**src/rtl/spi_bus_arbiter_if.sv**
```systemverilog
// rtl/spi_bus_arbiter_if.sv - master-side and shared-bus signals of the SPI bus arbiter
interface spi_bus_arbiter_if #(
   parameter int NUM_MASTERS = 2
) ();
   logic [NUM_MASTERS-1:0] req;
   logic [NUM_MASTERS-1:0] gnt;
   logic [NUM_MASTERS-1:0] m_csel;
   logic [NUM_MASTERS-1:0] m_sclk;
   logic [NUM_MASTERS-1:0] m_mosi;
   logic [NUM_MASTERS-1:0] m_miso;
   logic [NUM_MASTERS-1:0] bus_csel;
   logic                   bus_sclk;
   logic                   bus_mosi;
   logic                   bus_miso;
   logic                   busy;
   logic                   proto_err;

   modport slave (
      input  req, m_csel, m_sclk, m_mosi, bus_miso,
      output gnt, m_miso, bus_csel, bus_sclk, bus_mosi, busy, proto_err
   );

   modport master (
      output req, m_csel, m_sclk, m_mosi, bus_miso,
      input  gnt, m_miso, bus_csel, bus_sclk, bus_mosi, busy, proto_err
   );
endinterface

```
**src/rtl/spi_bus_arbiter.sv**
```systemverilog
// rtl/spi_bus_arbiter.sv - round-robin sharing of one SPI bus between several controllers
// Grants change only at transaction boundaries and are always followed by an idle guard gap.
module spi_bus_arbiter #(
   parameter int NUM_MASTERS     = 2,
   parameter int GAP_CYCLES      = 4,
   parameter int MAX_HOLD_CYCLES = 0
) (
   input  logic             clk,
   input  logic             reset,
   spi_bus_arbiter_if.slave bus_if
);
   localparam int          IW       = (NUM_MASTERS > 1) ? $clog2(NUM_MASTERS) : 1;
   localparam logic [15:0] GAP_LAST = 16'(GAP_CYCLES - 1);
   localparam logic [15:0] HOLD_MAX = 16'(MAX_HOLD_CYCLES);
   localparam bit          HOLD_EN  = (MAX_HOLD_CYCLES != 0);

   typedef enum logic [1:0] {ST_IDLE, ST_GRANT, ST_GAP} state_e;

   state_e                 state_q, state_d;
   logic [NUM_MASTERS-1:0] gnt_q, gnt_d;
   logic [NUM_MASTERS-1:0] csel_q, csel_d;
   logic [IW-1:0]          idx_q, idx_d;
   logic [IW-1:0]          ptr_q, ptr_d;
   logic [15:0]            hold_q, hold_d;
   logic [15:0]            gap_q, gap_d;
   logic                   expired_q, expired_d;
   logic                   sclk_q, sclk_d;
   logic                   mosi_q, mosi_d;
   logic                   perr_q, perr_d;
   logic [IW-1:0]          pick, cand;
   logic                   found;
   logic                   timeout;

   // expired_q tracks hold_q >= HOLD_MAX without a magnitude compare
   assign timeout = HOLD_EN && expired_q && bus_if.m_csel[idx_q]
                    && (|(bus_if.req & ~gnt_q));

   always_comb begin
      found = 1'b0;
      pick  = ptr_q;
      cand  = '0;
      for (int i = 0; i < NUM_MASTERS; i++) begin
         cand = IW'((int'(ptr_q) + i) % NUM_MASTERS);
         if (!found && bus_if.req[cand]) begin
            found = 1'b1;
            pick  = cand;
         end
      end
   end

   always_comb begin
      state_d   = state_q;
      gnt_d     = gnt_q;
      idx_d     = idx_q;
      ptr_d     = ptr_q;
      hold_d    = hold_q;
      expired_d = expired_q;
      gap_d     = gap_q;
      csel_d    = '1;
      sclk_d    = 1'b0;
      mosi_d    = 1'b0;
      perr_d    = 1'b0;
      unique case (state_q)
         ST_IDLE: begin
            if (found) begin
               state_d     = ST_GRANT;
               gnt_d       = '0;
               gnt_d[pick] = 1'b1;
               idx_d       = pick;
               ptr_d       = (int'(pick) == NUM_MASTERS - 1) ? '0 : pick + 1'b1;
               hold_d      = '0;
               expired_d   = 1'b0;
            end
         end
         ST_GRANT: begin
            if (!bus_if.req[idx_q] || timeout) begin
               perr_d  = !bus_if.req[idx_q] && !bus_if.m_csel[idx_q];
               state_d = ST_GAP;
               gnt_d   = '0;
               gap_d   = '0;
            end else begin
               csel_d[idx_q] = bus_if.m_csel[idx_q];
               sclk_d        = bus_if.m_sclk[idx_q];
               mosi_d        = bus_if.m_mosi[idx_q];
               hold_d        = (hold_q == 16'hFFFF) ? hold_q : hold_q + 16'd1;
               expired_d     = expired_q || (hold_d == HOLD_MAX);
            end
         end
         ST_GAP: begin
            if (gap_q == GAP_LAST) begin
               state_d = ST_IDLE;
            end else begin
               gap_d = gap_q + 16'd1;
            end
         end
         default: state_d = ST_IDLE;
      endcase
   end

   always_ff @(posedge clk) begin
      if (reset) begin
         state_q   <= ST_IDLE;
         gnt_q     <= '0;
         idx_q     <= '0;
         ptr_q     <= '0;
         hold_q    <= '0;
         expired_q <= 1'b0;
         gap_q     <= '0;
         csel_q    <= '1;
         sclk_q    <= 1'b0;
         mosi_q    <= 1'b0;
         perr_q    <= 1'b0;
      end else begin
         state_q   <= state_d;
         gnt_q     <= gnt_d;
         idx_q     <= idx_d;
         ptr_q     <= ptr_d;
         hold_q    <= hold_d;
         expired_q <= expired_d;
         gap_q     <= gap_d;
         csel_q    <= csel_d;
         sclk_q    <= sclk_d;
         mosi_q    <= mosi_d;
         perr_q    <= perr_d;
      end
   end

   assign bus_if.gnt       = gnt_q;
   assign bus_if.bus_csel  = csel_q;
   assign bus_if.bus_sclk  = sclk_q;
   assign bus_if.bus_mosi  = mosi_q;
   assign bus_if.m_miso    = gnt_q & {NUM_MASTERS{bus_if.bus_miso}};
   assign bus_if.busy      = (state_q != ST_IDLE);
   assign bus_if.proto_err = perr_q;
endmodule

```
**src/flat_wrapper.sv**
```systemverilog
// flat-port wrapper written by rule: the top's interface ports become plain ports
module spi_bus_arbiter_flat 
#(
   parameter int NUM_MASTERS     = 2,
   parameter int GAP_CYCLES      = 4,
   parameter int MAX_HOLD_CYCLES = 0
)
  (clk, reset, bus_if_req, bus_if_m_csel, bus_if_m_sclk, bus_if_m_mosi, bus_if_bus_miso, bus_if_gnt, bus_if_m_miso, bus_if_bus_csel, bus_if_bus_sclk, bus_if_bus_mosi, bus_if_busy, bus_if_proto_err);
  spi_bus_arbiter_if #(.NUM_MASTERS(NUM_MASTERS)) bus_if_i ();
  input  logic clk;
  input  logic reset;
  input wire logic [$bits(bus_if_i.req)-1:0] bus_if_req;
  input wire logic [$bits(bus_if_i.m_csel)-1:0] bus_if_m_csel;
  input wire logic [$bits(bus_if_i.m_sclk)-1:0] bus_if_m_sclk;
  input wire logic [$bits(bus_if_i.m_mosi)-1:0] bus_if_m_mosi;
  input wire logic [$bits(bus_if_i.bus_miso)-1:0] bus_if_bus_miso;
  output wire logic [$bits(bus_if_i.gnt)-1:0] bus_if_gnt;
  output wire logic [$bits(bus_if_i.m_miso)-1:0] bus_if_m_miso;
  output wire logic [$bits(bus_if_i.bus_csel)-1:0] bus_if_bus_csel;
  output wire logic [$bits(bus_if_i.bus_sclk)-1:0] bus_if_bus_sclk;
  output wire logic [$bits(bus_if_i.bus_mosi)-1:0] bus_if_bus_mosi;
  output wire logic [$bits(bus_if_i.busy)-1:0] bus_if_busy;
  output wire logic [$bits(bus_if_i.proto_err)-1:0] bus_if_proto_err;
  assign bus_if_i.req = bus_if_req;
  assign bus_if_i.m_csel = bus_if_m_csel;
  assign bus_if_i.m_sclk = bus_if_m_sclk;
  assign bus_if_i.m_mosi = bus_if_m_mosi;
  assign bus_if_i.bus_miso = bus_if_bus_miso;
  assign bus_if_gnt = bus_if_i.gnt;
  assign bus_if_m_miso = bus_if_i.m_miso;
  assign bus_if_bus_csel = bus_if_i.bus_csel;
  assign bus_if_bus_sclk = bus_if_i.bus_sclk;
  assign bus_if_bus_mosi = bus_if_i.bus_mosi;
  assign bus_if_busy = bus_if_i.busy;
  assign bus_if_proto_err = bus_if_i.proto_err;
  spi_bus_arbiter #(.NUM_MASTERS(NUM_MASTERS), .GAP_CYCLES(GAP_CYCLES), .MAX_HOLD_CYCLES(MAX_HOLD_CYCLES)) u_core (.clk(clk), .reset(reset), .bus_if(bus_if_i));
endmodule
```
**config.mk**
```make
export PLATFORM = asap7
export DESIGN_NAME = spi_bus_arbiter_flat
export DESIGN_NICKNAME = d
export VERILOG_FILES = /design/src/rtl/spi_bus_arbiter_if.sv /design/src/rtl/spi_bus_arbiter.sv /design/src/flat_wrapper.sv
export SDC_FILE = /design/constraint.sdc
export NUM_CORES = 1
export LEC_CHECK = 0
export BUFFER_PORTS_ARGS = -buffer_cell BUFx4_ASAP7_75t_R
export CAP_MARGIN = 0
export CELL_PAD_IN_SITES_DETAIL_PLACEMENT = 0
export CELL_PAD_IN_SITES_GLOBAL_PLACEMENT = 1
export CORE_ASPECT_RATIO = 1.1
export CORE_UTILIZATION = 48
export CORNER = WC
export CTS_CLUSTER_SIZE = 16
export DETAILED_ROUTE_END_ITERATION = 10
export GPL_TIMING_DRIVEN = 0
export MAX_ROUTING_LAYER = M5
export PLACE_DENSITY = 0.88
export SLEW_MARGIN = 5
export SYNTH_ARGS = -nofsm -noshare
export SYNTH_HDL_FRONTEND = slang
export SYNTH_SLANG_ARGS = --single-unit
```
**constraint.sdc**
```tcl
# times in ps, capacitances in fF
create_clock -name clk -period 720 [get_ports clk]
set_input_delay 144 -clock clk [delete_from_list [all_inputs] [get_ports clk]]
set_output_delay 144 -clock clk [all_outputs]
set_load 1 [all_outputs]
```
==> results of run 1 <==
[per-layer routing]
layer	GRT usage	part of all wire
M2	0.158	0.38
M3	0.160	0.52
M4	0.0150	0.070
M5	0.0203	0.023
M6	-	0
M7	-	0
[per-stage QoR]
step / std cells / utilization / cell area, um^2 / setup WS [ps] / hold slack, ps
6_report: 259 / 0.576 / 26.0 / 230 / 91.0
5_1_grt: 259 / 0.576 / 26.0 / 219 / 95.6
4_1_cts: 259 / 0.576 / 26.0 / 232 / 90.3
3_5_place_dp: 255 / 0.567 / 25.6 / 245 / 90.3
3_3_place_gp: 255 / 0.567 / 25.6 / 250 / 89.5
2_1_floorplan: 184 / - / 22.1 / 267 / 85.1
[how the worst min path moves through the flow]
stage / slack [ps] / to
global route: 96 / u_core.gap_q[4]$_SDFFE_PP0P_
finish: 91 / u_core.gap_q[4]$_SDFFE_PP0P_
CTS: 90 / u_core.gap_q[4]$_SDFFE_PP0P_
global placement: 89 / u_core.gap_q[4]$_SDFFE_PP0P_
floorplan: 85 / u_core.gap_q[4]$_SDFFE_PP0P_
detailed placement: 90 / u_core.gap_q[4]$_SDFFE_PP0P_
[cells by family (layout without fill, tap and decap cells)]
logic type	count (synthesis)	count (layout)	share of synthesized area
AOI/OAI and AO/OA	46	46	0.237
buffers and inverters	36	59	0.0857
DFF	27	27	0.356
and+or+nand+nor	75	75	0.321
[critical path: stages, from the launching register on]
cell,delay (ps)
DFFHQNx1,120
OR5x1,87
BUFx6f,37
OR5x1,83
OR3x1,59
OR4x1,66
OAI21x1,14
[flip-flops by register name, indices dropped and copies added, names as in the netlist]
signal / cells
u_core.bus_if.gnt: 2
u_core.ptr_q: 1
u_core.gap_q: 16
u_core.bus_if.proto_err: 1
u_core.idx_q: 1
u_core.bus_if.bus_sclk: 1
u_core.bus_if.bus_csel: 2
u_core.bus_if.bus_mosi: 1
u_core.state_q: 2
[power by group]
group,switching (mW),internal (mW)
Clock,0.0104,0.00798
Combinational,0.00967,0.00834
Sequential,0.00128,0.0370
[area by class of cell]
class	count	area share
buffer	8	0.0258
tap	52	0.0583
inverter	28	0.0471
sequential	27	0.303
timing repair buffer	19	0.0746
multi-input combinational	121	0.475
clock buffer	4	0.0163
[layout by cell type, fill, tap and decap left out, types with 2 or more instances in the layout]
cell type,count
AND2x2,10
AND3x1,10
AND4x1,3
AND5x1,2
AO21x1,14
AO32x1,4
AOI21x1,4
AOI221x1,4
AOI22x1,2
BUFx2,9
BUFx4,19
DFFHQNx1,27
INVx1,28
NAND2x1,9
NOR2x1,5
NOR3x1,2
OA211x2,2
OA21x2,12
OAI21x1,3
OR2x2,7
OR2x4,2
OR3x1,17
OR4x1,4
OR5x1,2
==> impl_metrics.ini, run 1 <==
[grt]
grt-ovfl-total = 0
grt_start_max_net_pins = 16
grt_usage = 0.0953
grt_pass1_vias = 1601
grt_pass1_wl_um = 715

[final_layout]
nets = 219
drive_gt1_frac = 0.314
diodes = 0
fillerInstances = 282
multi_input_area_um2 = 12.3
seq_area_um2 = 7.87
area_growth_pct = 17.5

[place]
hpwlAfterDp_um = 324
place_congestion = 0.530
port-buffer-count = 19

[yosys]
ys_ff_latch = 27
synth_nets = 195
synth.yosys.seq_area_share = 0.356
synthesis.area_um2 = 22.1
synth.avg_cell_area_um2 = 0.120
synthArstFlopShare = 0
synth_top_area_share = 0.356
synthTopCellsByCount = INVx1 (28), DFFHQNx1 (27), OR3x1 (17)
synth.distinct_cells = 28
ys_warn_count = 1
netlist_top_cells_area = DFFHQNx1 (36%), OR3x1 (6.7%), AO21x1 (5.5%)
synth_flop_cell = DFFHQNx1
synth_most_common_cell = INVx1
synth_top_cell_by_area = DFFHQNx1
synthCells = 184

[critical_path]
r2r_slack_ps = 230
cp_max_fo = 9
worst-setup-path-type = reg2reg
r2r-end = u_core.gap_q[15]$_SDFFE_PP0P_
cp-endpoint = u_core.gap_q[15]$_SDFFE_PP0P_
r2r_start = u_core.gap_q[3]$_SDFFE_PP0P_
worstPathRequired_ps = 775
ff2ff_path_depth = 6
critical_path.startpoint = u_core.gap_q[3]$_SDFFE_PP0P_
end_kind = register
arrival_ps = 545
worstSetupStartpointType = register

[routing]
wirelength_um = 428
vias_per_cell = 6.50
routedLengthm2_um = 163
route.detailed.drc = 0
postRouteAntennaNets = 0
wl_m3_um = 223
wl_per_cell_um = 1.65
drt-pass1-iter-count = 2
drtIter0Drc = 33
route.m4.wl_um = 30
vias = 1684

[die]
start_util = 0.490
dieArea_um2 = 77.3
chipWidth_um = 8.47
coreArea_um2 = 45.1
rows = 26
ioPinCount = 21
die_y_um = 9.12

[clock_network]
clk_pin_slew_ps = 71
cts_hold_buf = 0
cts-root-buf = BUFx2
cts_setup_buffers = 0
clock_latency_ps = 76
clockBufferDepth = 2
ctsHtreeMaxLevel = 1
cts_inserted_buffers = 3
cts.sinks = 27
cts_resized = 0
cts_tree = built

[run]
drv_cap = 0

[timing]
relSlewSlack = 0.620
fmax_ghz = 2.04
finalSetupViolations = 0
rsz0062_at_grt = no
finClkSkew_ps = 7.26
tns_ps = 0
finalCritPeriodShare = 0.680
fin_crit_ps = 490
slew_violations = 0
tightest_slew_ps = 122
hold_viol = 0

[hold_path]
hold_path.class = reg2reg
hold_start = u_core.gap_q[4]$_SDFFE_PP0P_
holdPathStages = 1

[status]
status = finished clean

[pwr]
p_total_mw = 0.0750
p_leak_nw = 337
power_density_nw_per_um2 = 2890
peakVddDrop_mv = 0.957
No activity file was read; power rests on OpenSTA's default activity.
==> run 2, diff against run 1 <==
- ABC_AREA: unset -> 1
- CORE_UTILIZATION: 48 -> 42
- PLACE_DENSITY: 0.88 -> 0.81
- clock period: 720 -> 400 ps (I/O delays scaled with it)
==> run 2 against run 1 <==
Cell count rose by 23%; routed wire length shrank 1.2%; first-iteration DRC count decreased by 24%; clock skew is 0.77 ps higher; largest power group unchanged; clock power rose to 2.5 times the previous value; sequential cell count unchanged; clock-buffer cell count unchanged; non-clock buffer count is 5 higher; sequential share of layout area decreased by 5.8 points; area after synthesis increased by 25%; highest routed layer unchanged; die area rose by 32%; combinational power grew 78%.
==> impl_metrics.ini, run 2 <==
[status]
status = finished clean

[clock_network]
clock_latency_ps = 79
cts_tree = built
clk_pin_slew_ps = 78
cts_inserted_buffers = 3
cts_hold_buf = 0
ctsHtreeMaxLevel = 1
cts.sinks = 27
clockBufferDepth = 2
cts-root-buf = BUFx2

[final_layout]
multi_input_area_um2 = 16.6
drive_gt1_frac = 0.246
area_growth_pct = 16.5
final_cell_mix = INVx1 (35), NAND2x1 (35), NOR2x1 (34), DFFHQNx1 (27), AOI21x1 (25)
fillerInstances = 359
largest_register_ffs = 16
nets = 268
top_register = u_core.gap_q
seq_area_um2 = 7.87
diodes = 0

[timing]
finalSetupViolations = 0
hold_viol = 0
timing.final.ws_setup_ps = 19.1
rsz0062_at_grt = no
finalCritPeriodShare = 0.952
slew_violations = 0
fin_crit_ps = 381
relSlewSlack = 0.678
tightest_slew_ps = 103
tns_ps = 0
fmax_ghz = 2.63
finClkSkew_ps = 8.03

[grt]
grt_pass1_wl_um = 729
grt_pass1_vias = 1716
m2_usage = 0.123
busiest_layer = M2
grt_start_max_net_pins = 17
grtUsagem4 = 0.0102
m3_usage = 0.113
grt-ovfl-total = 0
grt_usage = 0.0708

[critical_path]
r2r_start = u_core.gap_q[0]$_SDFFE_PP0P_
worst-setup-path-type = reg2reg
worstPathRequired_ps = 458
cp_max_fo = 4
ff2ff_path_depth = 7
r2r_slack_ps = 19
end_kind = register
worstSetupStartpointType = register
r2r-end = u_core.gap_q[12]$_SDFFE_PP0P_
arrival_ps = 439

[yosys]
synth.yosys.seq_area_share = 0.286
synthCells = 231
ys_ff_latch = 27
ys_warn_count = 1
synthArstFlopShare = 0
synth_flop_cell = DFFHQNx1
synthTopCellsByCount = INVx1 (35), NAND2x1 (35), NOR2x1 (34)
synth.distinct_cells = 26
synth_top_area_share = 0.286
synth_top_cell_by_area = DFFHQNx1
synthesis.area_um2 = 27.5
synth.avg_cell_area_um2 = 0.119
netlist_top_cells_area = DFFHQNx1 (29%), NAND2x1 (11%), NOR2x1 (11%)
synth_nets = 242

[pwr]
p_total_mw = 0.148
power_density_nw_per_um2 = 4610
peakVddDrop_mv = 2.11
p_leak_nw = 408

[routing]
wirelength_um = 423
vias_per_cell = 5.42
postRouteAntennaNets = 0
drtIter0Drc = 25
route.detailed.drc = 0
vias = 1723
wl_per_cell_um = 1.33
drt-pass1-iter-count = 2

[hold_path]
hold-path-endpoint = u_core.gap_q[9]$_SDFFE_PP0P_
hold_start = reset
hold_path.class = in2reg
holdPathStages = 2

[place]
hpwlAfterDp_um = 327
pre_cts_ws_ps = 23.7
port-buffer-count = 19
place_congestion = 0.524

[die]
dieArea_um2 = 102
coreArea_um2 = 64.2
die_y_um = 10.5
start_util = 0.429
rows = 31
ioPinCount = 21
chipWidth_um = 9.72

[run]
drv_cap = 0
run 2: cell count changes after synthesis, moves of 11 or more:
cell	previous run	this run
NAND3x1	1	15
OA21x2	12	1
AOI21x1	4	25
OR3x1	17	1
NOR2x1	5	34
NAND2x1	9	35
run 2: final cells by class:
class / count / share of cell area
multi-input combinational: 155 / 0.516
tap: 62 / 0.0563
sequential: 27 / 0.245
clock buffer: 4 / 0.0204
inverter: 38 / 0.0545
timing repair buffer: 21 / 0.0650
buffer: 11 / 0.0423
run 2: how the worst max path moves through the flow:
| stage | from | to | cells after the start | slack [ps] |
|---|---|---|---|---|
| 2_1_floorplan | u_core.idx_q$_SDFFE_PP0P_ | u_core.gap_q[0]$_SDFFE_PP0P_ | 7 | 51 |
| 3_3_place_gp | u_core.idx_q$_SDFFE_PP0P_ | u_core.gap_q[0]$_SDFFE_PP0P_ | 7 | 25 |
| 3_5_place_dp | u_core.idx_q$_SDFFE_PP0P_ | u_core.gap_q[0]$_SDFFE_PP0P_ | 7 | 24 |
| 4_1_cts | u_core.idx_q$_SDFFE_PP0P_ | u_core.gap_q[14]$_SDFFE_PP0P_ | 7 | 15 |
| 5_1_grt | u_core.gap_q[0]$_SDFFE_PP0P_ | u_core.gap_q[12]$_SDFFE_PP0P_ | 7 | 0.4 |
| 6_report | u_core.gap_q[0]$_SDFFE_PP0P_ | u_core.gap_q[12]$_SDFFE_PP0P_ | 7 | 19 |
run 2: cells by family after synthesis:
logic type | Yosys count | share of synthesized area
flip-flops | 27 | 0.286
AO/OA/AOI/OAI | 45 | 0.179
AND/OR/NAND/NOR | 106 | 0.399
buffers and inverters | 49 | 0.113
XOR/XNOR | 4 | 0.0233
run 2: per-layer routing:
metal	wire length [um]	vias up
M3	209	41
M5	15	0
M7	0	-
M4	12	21
M2	186	902
M1	-	759
M6	0	0
run 2: what timing repair did:
item / in CTS / in global routing
setup endpoints to repair: 0 / 2
setup buffers: 0 / 2
resized for setup: 0 / 0
run 2: worst max-delay path, stage by stage (launching register included):
cell and delay (ps):
DFFHQNx1 122, NOR2x2 46, NAND2x1 52, NOR2x1 37, NAND2x1 33, AND2x2 37
NAND2x1 15, AOI21x1 17
run 2: power breakdown:
| group | internal, mW | leakage [nW] | switching, mW |
|---|---|---|---|
| clock | 0.0258 | 12.7 | 0.0205 |
| combinational | 0.0142 | 324 | 0.0179 |
| sequential | 0.0667 | 71.1 | 0.00242 |
| total | 0.107 | 408 | 0.0408 |
run 2: stage by stage:
step | area, um^2 | hold slack (ps) | std cells | util
floorplan | 27.5 | 92.2 | 231 | -
global placement | 31.3 | 98.5 | 312 | 0.488
detailed placement | 31.3 | 99.1 | 312 | 0.488
CTS | 31.9 | 28.8 | 316 | 0.498
global route | 32.1 | 29.4 | 318 | 0.500
finish | 32.1 | 29.7 | 318 | 0.500
==> run 3, diff against run 2 <==
- clock period: 400 -> 350 ps (I/O delays scaled with it)
==> run 3 against run 2 <==
Critical path depth increased by 2; register-to-register slack lost 10 ps; utilization is 2.4 points higher; clock power increased by 14%; largest cell class unchanged; clock-buffer cell count stayed put; critical path type unchanged; critical endpoint is now u_core.gap_q[6]$_SDFFE_PP0P_; routed wire length rose by 1.9%; setup slack worse by 10 ps; non-clock buffer count is 16 higher; clock skew fell by 0.054 ps; total power rose by 17%; first-iteration DRC count is 12% lower.
==> impl_metrics.ini, run 3 (same netlist as run 2, synthesis figures left out) <==
[status]
status = finished clean

[routing]
wirelength_um = 431
wl_per_cell_um = 1.29
vias_per_cell = 5.41
drtIter0Drc = 22
postRouteAntennaNets = 0
drt-pass1-iter-count = 3
route.detailed.drc = 0
vias = 1807

[clock_network]
clk_pin_slew_ps = 77
cts.sinks = 27
cts_inserted_buffers = 3
clockBufferDepth = 2
clock_latency_ps = 79
ctsHtreeMaxLevel = 1
cts-root-buf = BUFx2
cts_tree = built

[final_layout]
fin_area_um2 = 33.7
diodes = 0
final_common_cell = INVx1
largest_register_ffs = 16
final_cell_mix = INVx1 (35), NAND2x1 (34), NOR2x1 (32), DFFHQNx1 (27), AOI21x1 (25)
fillerInstances = 354
top_register = u_core.gap_q
drive_gt1_frac = 0.301
area_growth_pct = 22.2
nets = 284

[grt]
grt_pass1_wl_um = 755
grt-ovfl-total = 0
grt_pass1_vias = 1794
grt_start_max_net_pins = 17
grt_usage = 0.0729

[timing]
tns_ps = 0
hold_viol = 0
finClkSkew_ps = 7.98
finalSetupViolations = 0
relSlewSlack = 0.680
fmax_ghz = 2.93
slew_violations = 0
tightest_slew_ps = 103
rsz0062_at_grt = yes
fin_crit_ps = 341
finalCritPeriodShare = 0.975

[pwr]
pwr-share-comb = 0.241
internal_power_mw = 0.125
p_sw_frac = 0.275
p_leak_nw = 441
power_switching_mw = 0.0477
seqPwrFrac = 0.454
power_density_nw_per_um2 = 5150
peakVddDrop_mv = 2.42
p_clk_frac = 0.305

[critical_path]
critical-path-slowest-cell = DFFHQNx1
worstSetupStartpointType = register
arrival_ps = 399
cp_max_fo = 10
cpPeakStageDelay_ps = 109
critPathBufInv = 3
crit_family = flip-flops
worstPathRequired_ps = 408
end_kind = register
worst-setup-path-type = reg2reg
r2r_slack_ps = 9
crit_chain = NOR2x2 > INVx3 > NOR2x1 > NAND2x1 > OAI21x1 > BUFx6f > BUFx12f > NAND3x1 > AOI21x1

[place]
hpwlAfterDp_um = 327
place_congestion = 0.524
port-buffer-count = 19
placed_cell_area_um2 = 31.3

[die]
dieArea_um2 = 102
coreArea_um2 = 64.2
ioPinCount = 21
rows = 31
chipWidth_um = 9.72
start_util = 0.429
die_y_um = 10.5

[run]
drv_cap = 0

[hold_path]
hold_path.class = in2reg
run 3: cell types whose count changed in the layout (fill, tap and decap cells not counted), moves of 2 or more:
cell	change
NOR2x1	-2
BUFx2	+12
BUFx6f	+2
NOR2x2	+2
run 3: worst reg2reg max path, stage delays in order (launching register included):
cell      delay, ps
DFFHQNx1        109
NOR2x2           39
INVx3            18
NOR2x1           17
NAND2x1          15
OAI21x1          21
BUFx6f           32
BUFx12f          32
NAND3x1          18
AOI21x1          19
run 3: metrics by stage:
| step | hold slack [ps] | cells | power, mW | setup WS (ps) | util |
|---|---|---|---|---|---|
| after CTS | 18.7 | 330 | 0.174 | 5.37 | 0.517 |
| after floorplan | 82.2 | 231 | 0.110 | 0.786 | - |
| after global routing | 18.8 | 334 | 0.179 | -2.69 | 0.524 |
| after detailed placement | 99.1 | 312 | 0.119 | -26.3 | 0.488 |
| after global placement | 98.5 | 312 | 0.119 | -24.6 | 0.488 |
| final | 20.0 | 334 | 0.173 | 8.89 | 0.524 |
run 3: power groups by stage:
stage                     clock network [mW]  logic (mW)  registers (mW)
after global routing                  0.0560      0.0442          0.0789
after CTS                             0.0539      0.0419          0.0786
after floorplan                            0      0.0280          0.0819
after detailed placement                   0      0.0368          0.0822
after global placement                     0      0.0367          0.0822
final                                 0.0529      0.0417          0.0786
run 3: cell type report:
type / count / area (um^2) / share of cell area
tap: 62 / 1.81 / 0.0537
multi-input combinational: 155 / 16.7 / 0.497
buffer: 11 / 1.39 / 0.0412
sequential: 27 / 7.87 / 0.234
inverter: 38 / 1.76 / 0.0524
clock buffer: 4 / 0.656 / 0.0195
timing repair buffer: 37 / 3.43 / 0.102
run 3: layer usage:
layer  GRT usage  vias up  wire length (um)
M1             -      791                 -
M2         0.126      944               187
M3         0.117       54               212
M4        0.0102       18                17
M5        0.0158        0                14
M6             -        0                 0
M7             -        -                 0
run 3: final timing paths:
| check | startpoint | end | cells after the start |
|---|---|---|---|
| hold / removal | reset | u_core.gap_q[9]$_SDFFE_PP0P_ | 2 |
| setup reg to reg | u_core.gap_q[0]$_SDFFE_PP0P_ | u_core.gap_q[6]$_SDFFE_PP0P_ | 9 |
| hold reg to reg | u_core.ptr_q$_SDFFE_PP0P_ | u_core.ptr_q$_SDFFE_PP0P_ | 1 |
| setup / recovery | u_core.gap_q[0]$_SDFFE_PP0P_ | u_core.gap_q[6]$_SDFFE_PP0P_ | 9 |
run 3: repair_timing:
action	4_1_cts	5_1_grt
hold buffers	0	0
setup buffers	14	4
hold endpoints to repair	0	0
cloned	0	0
pin swaps	1	2
gates resized for setup	2	4
endpoints found under the setup margin	17	13
